File: config.mk
export PLATFORM = asap7
export DESIGN_NAME = pattern_gate_stream
export DESIGN_NICKNAME = d
export VERILOG_FILES = /design/src/rtl/pattern_gate_stream.sv
export SDC_FILE = /design/constraint.sdc
export NUM_CORES = 1
export LEC_CHECK = 0
export ABC_CLOCK_PERIOD_IN_PS = 390
export BUFFER_PORTS_ARGS = -buffer_cell BUFx2_ASAP7_75t_R
export CAP_MARGIN = 20
export CORE_MARGIN = 2
export CORE_UTILIZATION = 59
export CORNER = BC
export CTS_BUF_LIST = BUFx8_ASAP7_75t_R
export DETAILED_ROUTE_END_ITERATION = 8
export PLACE_DENSITY = 0.83
export REMOVE_ABC_BUFFERS = 1
export SETUP_SLACK_MARGIN = 40.0
export SLEW_MARGIN = 15
export SYNTH_ARGS = -nofsm -noshare
export SYNTH_HDL_FRONTEND = slang
export SYNTH_SLANG_ARGS = --single-unit
File: constraint.sdc
# times in ps, capacitances in fF
create_clock -name clk -period 390 [get_ports clk]
set_clock_uncertainty 5 [all_clocks]
set_input_delay 0 -clock clk [delete_from_list [all_inputs] [get_ports clk]]
set_output_delay 0 -clock clk [all_outputs]
set_load 2 [all_outputs]
File: src/rtl/pattern_gate_stream.sv
// pattern_gate_stream
//   Streaming word classifier. Each accepted WIDTH-bit word is classified
//   under the rule picked by 'mode' and the one-bit result is registered
//   with one cycle of latency. A saturating counter tracks how many results
//   were 1 since reset or the last clear.
//
//   Rules:
//     0 SYM    : whole word is a bit-palindrome and non-zero
//     1 HSYM   : upper and lower halves are each bit-palindromes, non-zero
//     2 POP    : popcount(x) >= THRESH
//     3 REPEAT : x equals the previously accepted word (history valid)
//
// Ports:
//   clk, rst_n            clock, asynchronous active-low reset
//   in_valid / in_ready   input handshake carrying x and mode
//   x [WIDTH-1:0]         input word
//   mode [1:0]            rule select, sampled with the word
//   clear                 synchronous clear of counter and history
//   out_valid / out_ready output handshake carrying z
//   z                     classification result
//   match_cnt [CNT_W-1:0] saturating count of results equal to 1
//
// Handshake: a transfer happens on a rising edge where valid && ready are
// both high. The input side is ready whenever the output register is empty
// or is being drained in the same cycle, so a new word replaces the old
// result with no bubble; while the result is stalled nothing is accepted and
// every output holds.
module pattern_gate_stream #(
  parameter int WIDTH  = 16,
  parameter int THRESH = 8,
  parameter int CNT_W  = 8
) (
  input  logic             clk,
  input  logic             rst_n,
  input  logic             in_valid,
  output logic             in_ready,
  input  logic [WIDTH-1:0] x,
  input  logic [1:0]       mode,
  input  logic             clear,
  output logic             out_valid,
  input  logic             out_ready,
  output logic             z,
  output logic [CNT_W-1:0] match_cnt
);

  localparam int HALF = WIDTH / 2;
  localparam int PW   = $clog2(WIDTH + 1);
  localparam logic [PW-1:0]    THRESH_W = PW'(THRESH);
  localparam logic [CNT_W-1:0] CNT_MAX  = '1;

  localparam logic [1:0] MODE_SYM    = 2'd0;
  localparam logic [1:0] MODE_HSYM   = 2'd1;
  localparam logic [1:0] MODE_POP    = 2'd2;
  localparam logic [1:0] MODE_REPEAT = 2'd3;

  logic             r_out_valid;
  logic             r_z;
  logic [CNT_W-1:0] r_match_cnt;
  logic [WIDTH-1:0] r_hist;
  logic             r_hist_valid;

  logic             w_accept;
  logic             w_sym;
  logic             w_hsym;
  logic [PW-1:0]    w_pop;
  logic             w_result;

  assign in_ready  = !r_out_valid || out_ready;
  assign w_accept  = in_valid && in_ready;
  assign out_valid = r_out_valid;
  assign z         = r_z;
  assign match_cnt = r_match_cnt;

  // Bit-level rule evaluation on the presented word.
  always_comb begin
    w_sym  = 1'b1;
    w_hsym = 1'b1;
    w_pop  = '0;
    for (int i = 0; i < HALF; i++) begin
      if (x[i] != x[WIDTH-1-i]) w_sym = 1'b0;
    end
    // Lower half spans [HALF-1:0], upper half spans [WIDTH-1:HALF].
    for (int i = 0; i < HALF / 2; i++) begin
      if (x[i] != x[HALF-1-i])        w_hsym = 1'b0;
      if (x[HALF+i] != x[WIDTH-1-i])  w_hsym = 1'b0;
    end
    for (int i = 0; i < WIDTH; i++) begin
      w_pop = w_pop + {{(PW-1){1'b0}}, x[i]};
    end
  end

  always_comb begin
    w_result = 1'b0;
    case (mode)
      MODE_SYM:    w_result = w_sym && (|x);
      MODE_HSYM:   w_result = w_hsym && (|x);
      MODE_POP:    w_result = (w_pop >= THRESH_W);
      MODE_REPEAT: w_result = r_hist_valid && (x == r_hist);
      default:     w_result = 1'b0;
    endcase
  end

  // Output register. A word accepted during clear is still presented; it is
  // classified against the history as it stood before the clear.
  always_ff @(posedge clk or negedge rst_n) begin
    if (!rst_n) begin
      r_out_valid <= 1'b0;
      r_z         <= 1'b0;
    end else if (w_accept) begin
      r_out_valid <= 1'b1;
      r_z         <= w_result;
    end else if (out_ready) begin
      r_out_valid <= 1'b0;
    end
  end

  // Counter and history. clear wins over any update, so a word accepted in
  // the clear cycle is neither counted nor remembered.
  always_ff @(posedge clk or negedge rst_n) begin
    if (!rst_n) begin
      r_match_cnt  <= '0;
      r_hist       <= '0;
      r_hist_valid <= 1'b0;
    end else if (clear) begin
      r_match_cnt  <= '0;
      r_hist       <= '0;
      r_hist_valid <= 1'b0;
    end else if (w_accept) begin
      r_hist       <= x;
      r_hist_valid <= 1'b1;
      if (w_result && (r_match_cnt != CNT_MAX)) begin
        r_match_cnt <= r_match_cnt + 1'b1;
      end
    end
  end

endmodule
==> results of run 1 <==
[state kept, by name, summed over array words and instances (netlist names)]
register	cells
match_cnt	8
z	1
out_valid	1
r_hist	16
r_hist_valid	1
[power breakdown]
part,switching [mW],internal (mW)
combinational,0.0652,0.0718
clock,0.0332,0.0359
sequential,0.00513,0.0761
total,0.103,0.184
[cells in the final DEF, fill, tap and decap left out]
cell type    Yosys  routed
BUFx8            0       3
OAI21x1          2       2
OR5x1            3       3
AO21x1           9       9
DFFASRHQNx1     27      27
INVx1           33      32
AND2x2           2       2
TIEHIx1          1      27
BUFx6f           1       1
OR3x1            4       4
AO221x1          1       1
AO32x1           1       1
AND4x1           6       6
OAI22x1          1       1
INVx2            0       2
BUFx3            0      15
XOR2x2          16      16
FAx1             8       8
XNOR2x2         18      18
AOI21x1          3       3
OR2x2            1       1
AND3x1           9       9
NAND2x1         21      21
AND5x1           3       3
NAND3x1          1       1
AO32x2           1       1
BUFx2            7      60
OR4x1            6       6
OA21x2           3       3
NOR2x1           3       3
AO31x2           3       3
OA211x2         22      22
[stage by stage]
stage | power [mW] | setup slack, ps | hold WS, ps | instances
2_1_floorplan | 0.1824 | 25.86 | -21.90 | 234
3_3_place_gp | 0.2091 | 10.64 | 4.813 | 331
3_5_place_dp | 0.2105 | 1.493 | 4.628 | 331
4_1_cts | 0.2848 | 40.56 | 0.3638 | 363
5_1_grt | 0.2950 | 41.62 | 1.129 | 366
6_report | 0.2874 | 50.13 | -2.430 | 366
[worst max-delay path: cells and delay by family]
kind            cells  cell delay [ps]
buf+inv             5               65
compound gates      6              127
fa+ha+maj           4              170
[layer usage]
layer / track usage, % / vias up
M1: - / 893
M2: 14.22 / 1307
M3: 13.21 / 181
M4: 1.677 / 16
M5: 1.360 / 0
M6: 0 / 0
M7: 0 / -
[kinds of logic after synthesis]
family,count (synthesis),synth area share [%]
compound gates,46,17.96
fa+ha+maj,8,5.349
simple gates,59,18.29
flops,27,33.52
buf+inv,41,6.877
xor+xnor,34,17.86
other cells,1,0.1433
[cell type report]
type | instances | area share, %
Tap cell | 52 | 3.892
Multi-Input combinational cell | 147 | 46.59
Inverter | 33 | 3.743
Timing Repair Buffer | 76 | 14.97
Tie cell | 27 | 3.031
Sequential cell | 27 | 26.27
Clock inverter | 1 | 0.1497
Clock buffer | 3 | 1.347
[how the worst min path moves through the flow]
stage	cells past startpoint	endpoint	start
floorplan	0	match_cnt[0]$_DFFE_PN0P_	rst_n
CTS	3	r_hist[0]$_DFFE_PN0P_	x[0]
global placement	2	match_cnt[7]$_DFFE_PN0P_	clear
global route	3	r_hist[0]$_DFFE_PN0P_	x[0]
finish	3	r_hist[13]$_DFFE_PN0P_	x[13]
detailed placement	2	match_cnt[7]$_DFFE_PN0P_	clear
[what timing repair did]
action / in CTS / in global routing
setup buffers: 1 / 3
pin swaps: 1 / 5
hold buffers: 27 / 0
endpoints found under the setup margin: 2 / 7
hold endpoints to repair: 44 / 0
gates resized for setup: 0 / 1
==> summary.txt, run 1 <==
Commonest cells post-synth = 33 x INVx1, 27 x DFFASRHQNx1, 22 x OA211x2, 21 x NAND2x1, 18 x XNOR2x2
DIE WIDTH = 11.19 um
Worst reg2reg path endpoint = match_cnt[4]$_DFFE_PN0P_
CP most frequent cell = FAx1
R2R Path Start = r_hist[8]$_DFFE_PN0P_
Num ports = 34
CTS sink cnt = 27
Final Setup Violations = 0
Critical Path Max Stage Delay = 48 ps
Max Cap Viol = 0
Syn Inst Count = 216
#FFs+latches synth = 27
Worst-path cell chain = BUFx2 > BUFx2 > FAx1 > FAx1 > INVx1 > FAx1 > FAx1 > INVx1 > OA211x2 > AO21x1 > AO221x1 > AO21x1 > BUFx6f > AO21x1 > OA211x2
Slowest cell on crit path = FAx1
Dpl hpwl = 471.1 um
WL M3 = 325 um
Netlist cell types = 29
Failing checks = hold timing
Total die area = 125.3 um^2
Register area = 10.24 um^2
Setup TNS = 0 ps
CTS tree = built
Sequential-to-total area share from yosys stat = 33.52%
Residual DRC = 0
Hold WC Path Type = in -> reg
Routability cong. = 0.5560
Final #Nets = 346
Fmax = 2942 MHz
Post-synth top area cell = DFFASRHQNx1
Pwr per Cell Area = 7377 nW/um^2
Final hold vios = 4
Clock Latency Late Sink = 37 ps
Largest net degree at the start of global routing = 36
WHS = -2.430 ps
WL M4 = 79 um
RSZ-0062 raised after global routing = no
Relative slew margins = 67.62%
R2R Setup Slk = 159 ps
CP Capture Type = flip-flop
Average wire per standard cell = 1.749 um
Port-buffer cells = 33
Count leader, synth = INVx1
Post-synth top area share = 33.52%
Multi-input logic area = 18.15 um^2
Ys Warns = 1
Clk slew on worst S/H paths = 19 ps
# rows = 26
Routed via count = 2397
CORE AREA = 50.04 um^2
Post-layout util = 77.86%
Status = finished, violations left
Netlist Area Pre-Place = 30.53 um^2
Max Used Layer = M5
WS Path Type = in -> reg
Vias in the first global route = 2255
CP startpoint = x[11]
Ys flop type = DFFASRHQNx1
Max Buffers Root-to-Sink = 2
CP max FO = 10
GRT Util Overall = 6.320%
DRT iter0 DRCs = 90
Pins over their slew limit = 0
Share of layout cells above drive strength 1 = 46.82%
Slew of the pin with the lowest slew margin = 103.6 ps
CTS root buf = BUFx8
Antenna cell count = 0
Fillers = 225
First-pass GRT wire length = 1.058 mm
Finished Cell Area = 38.96 um^2
Area post-placement = 36.04 um^2
DR pass1 iterations = 4
Initial Util = 61.01%
Congestion Overflow GR = 0
H-tree depth = 1
Setup crit start kind = primary input
Final period util = 87.15%
Area Growth Syn to Fin = 27.60%
Final wirelength = 640 um
Top post-synthesis cells by area = DFFASRHQNx1 34%, XNOR2x2 9.5%, OA211x2 8.4%
Die span in y = 11.19 um
Drt via density = 6.549
Clock buffer count from CTS = 3
M2 WL = 217 um
CP required = 415 ps
Peak VDD IR = 2.631 mV
WP data arrival = 365 ps
DRT antenna net count = 0
Async S/R FF share, synth = 100.0%
FF-to-FF path depth = 8
Minimum clock period = 339.9 ps
Worst Setup EP = match_cnt[2]$_DFFE_PN0P_
Syn avg cell area = 0.1413 um^2
Lkg Pwr = 21.45 nW
No activity file was read; power rests on OpenSTA's default activity.
==> run 2: changes to the inputs <==
CORE_UTILIZATION = 45   (was 59)
PLACE_DENSITY = 0.67   (was 0.83)
==> run 2 against run 1 <==
  * The run now ends clean
  * Setup slack better by 3.4 ps
  * Critical path depth stayed put
  * Maximum frequency is 1.0% higher
  * Global-route usage is 0.92 points lower
  * Critical path type unchanged
==> summary.txt, run 2 (same netlist as run 1, synthesis figures left out) <==
Status = finished, final reports clean
Relative slew margins = 63.68%
CORE AREA = 63.85 um^2
# rows = 29
CTS root buf = BUFx8
Initial Util = 47.82%
Pins over their slew limit = 0
CP most frequent cell = FAx1
Port-buffer cells = 33
Most common cell after layout, fill and taps aside = BUFx2
Slew of the pin with the lowest slew margin = 116.2 ps
Drt via density = 6.370
Antenna cell count = 0
Clk slew on worst S/H paths = 14 ps
Seq pwr share = 28.4%
CTS tree = built
RSZ-0062 raised after global routing = no
Setup crit start kind = primary input
R2R Path Start = r_hist[15]$_DFFE_PN0P_
WS Path Type = in -> reg
Critical path depth = 15
CP startpoint = x[11]
Vias in the first global route = 2163
First-pass GRT wire length = 1.073 mm
Comb pwr share = 47.6%
Internal power = 183.8 uW
Num ports = 34
DIE WIDTH = 12.24 um
GRT Util Overall = 5.398%
CP required = 415 ps
Worst Setup EP = match_cnt[2]$_DFFE_PN0P_
Routability cong. = 0.5829
Average wire per standard cell = 1.764 um
Final Setup Violations = 0
Largest Register = r_hist
Lkg Pwr = 21.46 nW
Psw = 102.8 uW
Clock Latency Late Sink = 35 ps
Worst-path cell chain = BUFx2 > BUFx2 > FAx1 > FAx1 > INVx1 > FAx1 > FAx1 > INVx1 > OA211x2 > AO21x1 > AO221x1 > AO21x1 > BUFx6f > AO21x1 > OA211x2
Area Growth Syn to Fin = 28.32%
FF-to-FF path depth = 8
Max Cap Viol = 0
Critical Path Max Stage Delay = 46 ps
Peak VDD IR = 2.511 mV
Final hold vios = 0
Most frequent cells in the layout = 61 x BUFx2, 34 x INVx1, 27 x DFFASRHQNx1, 27 x TIEHIx1, 22 x OA211x2
Largest net degree at the start of global routing = 28
WHS = 1.216 ps
Crit path buffers/inverters = 5
Sw Ratio = 35.86%
Clock buffer count from CTS = 3
Fmax = 2972 MHz
R2R Setup Slk = 154 ps
CTS sink cnt = 27
Post-cts sizing count = 0
Hold WC Path Type = in -> reg
Area post-placement = 36.22 um^2
Final #Nets = 347
Clock network fraction of total power = 24.0%
Routed via count = 2376
Delay-heaviest family, CP = adder cells
Finished Cell Area = 39.18 um^2
Die span in y = 12.24 um
Min-Delay Path Depth = 3
CP max FO = 10
DRT antenna net count = 0
DRT iter0 DRCs = 96
WP data arrival = 362 ps
Slowest cell on crit path = FAx1
Final period util = 86.28%
Worst reg2reg path endpoint = match_cnt[5]$_DFFE_PN0P_
H-tree depth = 1
Setup TNS = 0 ps
Minimum clock period = 336.5 ps
Final wirelength = 658 um
Largest register FFs = 16
Total die area = 149.7 um^2
Residual DRC = 0
Share of layout cells above drive strength 1 = 46.35%
Pwr per Cell Area = 7318 nW/um^2
Dpl hpwl = 500.5 um
DR pass1 iterations = 4
Congestion Overflow GR = 0
CP Capture Type = flip-flop
Max Buffers Root-to-Sink = 2
-- run 2: cell count changes in the layout (fill, tap and decap cells not counted), sizes merged --
| cell | delta |
|---|---|
| BUF | +1 |
-- run 2: worst min-delay path by stage --
| stage | from | to | slack, ps |
|---|---|---|---|
| 2_1_floorplan | rst_n | match_cnt[0]$_DFFE_PN0P_ | -22 |
| 3_5_place_dp | clear | match_cnt[7]$_DFFE_PN0P_ | 4 |
| 3_3_place_gp | clear | match_cnt[7]$_DFFE_PN0P_ | 5 |
| 5_1_grt | x[8] | r_hist[8]$_DFFE_PN0P_ | 0.2 |
| 6_report | x[8] | r_hist[8]$_DFFE_PN0P_ | 1 |
| 4_1_cts | x[14] | r_hist[14]$_DFFE_PN0P_ | 0.02 |
-- run 2: metrics by stage --
stage	power, mW	cells	setup WS [ps]	util, %
global route	0.2969	373	40.81	61.36
finish	0.2867	373	53.51	61.36
global placement	0.2103	337	3.646	56.73
floorplan	0.1824	234	25.86	-
detailed placement	0.2112	337	-0.5660	56.73
CTS	0.2864	370	40.64	60.95
-- run 2: layout make-up --
cell class	count	area [um^2]
Clock buffer	3	0.5249
Clock inverter	1	0.04374
Fill cell	360	24.67
Inverter	33	1.443
Multi-Input combinational cell	147	18.15
Sequential cell	27	10.24
Tap cell	58	1.691
Tie cell	27	1.181
Timing Repair Buffer	77	5.905
-- run 2: power groups by stage --
stage | Clock [mW] | Sequential, mW | Combinational (mW)
finish | 0.0689 | 0.0814 | 0.136
CTS | 0.0702 | 0.0814 | 0.135
global placement | 0 | 0.0830 | 0.127
global route | 0.0734 | 0.0817 | 0.142
detailed placement | 0 | 0.0830 | 0.128
floorplan | 0 | 0.0825 | 0.0999
-- run 2: repair_timing --
action,4_1_cts,5_1_grt
endpoints found under the hold margin,46,0
hold buffers,28,0
setup buffers,1,3
pin swaps,1,2
endpoints found under the setup margin,2,7
-- run 2: tightest hold or removal path, delay by kind of cell --
kind,cells,cell delay [ps]
buffers and inverters,2,29
AO/OA/AOI/OAI,1,24
-- run 2: metal layers --
metal / GRT usage (%) / part of all wire, % / wire length, um / vias up
M7: 0 / 0 / 0 / -
M3: 10.93 / 50 / 327 / 147
M2: 12.46 / 39 / 254 / 1317
M4: 1.434 / 9.3 / 61 / 18
M1: - / - / - / 894
M5: 1.226 / 2.1 / 14 / 0
M6: 0 / 0 / 0 / 0
==> run 3: changes to the inputs <==
CORE_UTILIZATION = 39   (was 45)
PLACE_DENSITY = not set   (was 0.67)
==> run 3 against run 2 <==
  * Sequential power about the same
  * Sequential cell count is the same
  * Cell count rose by 1.9%
  * Non-clock buffer count rose by 1
  * Die area rose by 10%
  * Routed wire length is 0.46% lower
==> summary.txt, run 3 (same netlist as run 1, synthesis figures left out) <==
Non-Filler Instances = 380
Finished Cell Area = 39.44 um^2
Share of layout cells above drive strength 1 = 46.52%
Clock network fraction of total power = 24.1%
Sw Ratio = 35.79%
CTS root buf = BUFx8
Total Power = 286.9 uW
# rows = 32
Placed Cells = 343
WP data arrival = 359 ps
Area Growth Syn to Fin = 29.18%
Psw = 102.7 uW
Routability cong. = 0.5348
Final Setup Violations = 0
Internal power = 184.2 uW
Slew of the pin with the lowest slew margin = 106.7 ps
CTS tree = built
Relative slew margins = 66.66%
Pre-CTS WS = 3.570 ps
Largest Register = r_hist
Congestion Overflow GR = 0
Final hold vios = 0
Residual DRC = 0
Most common cell after layout, fill and taps aside = BUFx2
DR pass1 iterations = 2
Final #Nets = 348
Largest net degree at the start of global routing = 36
Final period util = 85.55%
Max Cap Viol = 0
Slowest cell on crit path = FAx1
Worst Hold Launch = x[13]
Port-buffer cells = 33
Lkg Pwr = 21.53 nW
Drt via density = 6.037
Routed via count = 2294
Pwr per Cell Area = 7276 nW/um^2
Clk slew on worst S/H paths = 14 ps
Post-cts sizing count = 0
DRT antenna net count = 0
Final wirelength = 655 um
Critical Path Max Stage Delay = 47 ps
Clock Latency Late Sink = 36 ps
Area post-placement = 36.39 um^2
Peak VDD IR = 2.621 mV
DRT iter0 DRCs = 54
Clock buffer count from CTS = 3
Minimum clock period = 333.7 ps
Average wire per standard cell = 1.724 um
Fmax = 2997 MHz
Post-layout util = 52.18%
H-tree depth = 1
Pins over their slew limit = 0
Setup WS post-layout = 56.34 ps
Seq pwr share = 28.3%
Dpl hpwl = 500.9 um
Status = finished, final reports clean
CP required = 415 ps
GRT Util Overall = 4.912%
Num ports = 34
CP max FO = 10
Worst-path cell chain = BUFx2 > INVx1 > FAx1 > INVx1 > FAx1 > INVx1 > FAx1 > FAx1 > INVx1 > OA211x2 > AO21x1 > AO221x1 > AO21x1 > BUFx6f > AO21x1 > OA211x2
Setup crit start kind = primary input
Most frequent cells in the layout = 61 x BUFx2, 34 x INVx1, 27 x DFFASRHQNx1, 27 x TIEHIx1, 22 x OA211x2
Comb pwr share = 47.6%
Total die area = 165.0 um^2
First-pass GRT wire length = 1.092 mm
CORE AREA = 75.58 um^2
R2R Path Start = r_hist[1]$_DFFE_PN0P_
Die span in y = 12.85 um
Vias in the first global route = 2310
CP startpoint = x[5]
CTS sink cnt = 27
RSZ-0062 raised after global routing = no
Hold WC Path Type = in -> reg
Initial Util = 40.39%
Antenna cell count = 0
WHS = 0.5979 ps
Largest register FFs = 16
Max Buffers Root-to-Sink = 2
CP Capture Type = flip-flop
Setup TNS = 0 ps
DIE WIDTH = 12.85 um
WS Path Type = in -> reg
-- run 3: final cells by class --
class                      instances  area, um^2
inverter                          33       1.443
timing repair buffer              78       5.992
fill                             444       36.14
tie                               27       1.181
clock inverter                     1     0.04374
sequential                        27       10.24
tap                               64       1.866
multi-input combinational        147       18.15
clock buffer                       3      0.5249
-- run 3: layer usage --
| metal | vias up | routed length (um) | GRT usage, % |
|---|---|---|---|
| M1 | 896 | - | - |
| M2 | 1279 | 263 | 10.89 |
| M3 | 103 | 320 | 10.21 |
| M4 | 16 | 52 | 1.394 |
| M5 | 0 | 19 | 1.232 |
| M6 | 0 | 0 | 0 |
| M7 | - | 0 | 0 |
-- run 3: power groups by stage --
stage                     combinational, mW  sequential (mW)  clock (mW)
after CTS                             0.135           0.0813      0.0705
after global placement                0.127           0.0829           0
after detailed placement              0.129           0.0829           0
final                                 0.137           0.0813      0.0691
after global routing                  0.144           0.0816      0.0728
after floorplan                      0.0999           0.0825           0
-- run 3: what timing repair did --
action,in CTS,in global routing
hold buffers,28,0
setup endpoints to repair,0,7
hold endpoints to repair,44,0
setup buffers,0,5
-- run 3: critical path: cells and delay by family --
kind / cells / cell delay [ps]
adders and majority gates: 4 / 155
AOI/OAI and AO/OA: 6 / 127
buffers and inverters: 6 / 74
-- run 3: final timing paths --
| path | slack [ps] | depth (start not counted) | endpoint |
|---|---|---|---|
| min in group asynchronous | 4 | 4 | match_cnt[7]$_DFFE_PN0P_ |
| max in group asynchronous | 354 | 4 | r_hist[15]$_DFFE_PN0P_ |
| worst max register to register | 157 | 8 | match_cnt[4]$_DFFE_PN0P_ |
| worst min-delay path | 0.6 | 3 | r_hist[13]$_DFFE_PN0P_ |
| worst min register to register | 45 | 2 | r_hist_valid$_DFFE_PN0P_ |
| worst max-delay path | 56 | 16 | match_cnt[2]$_DFFE_PN0P_ |
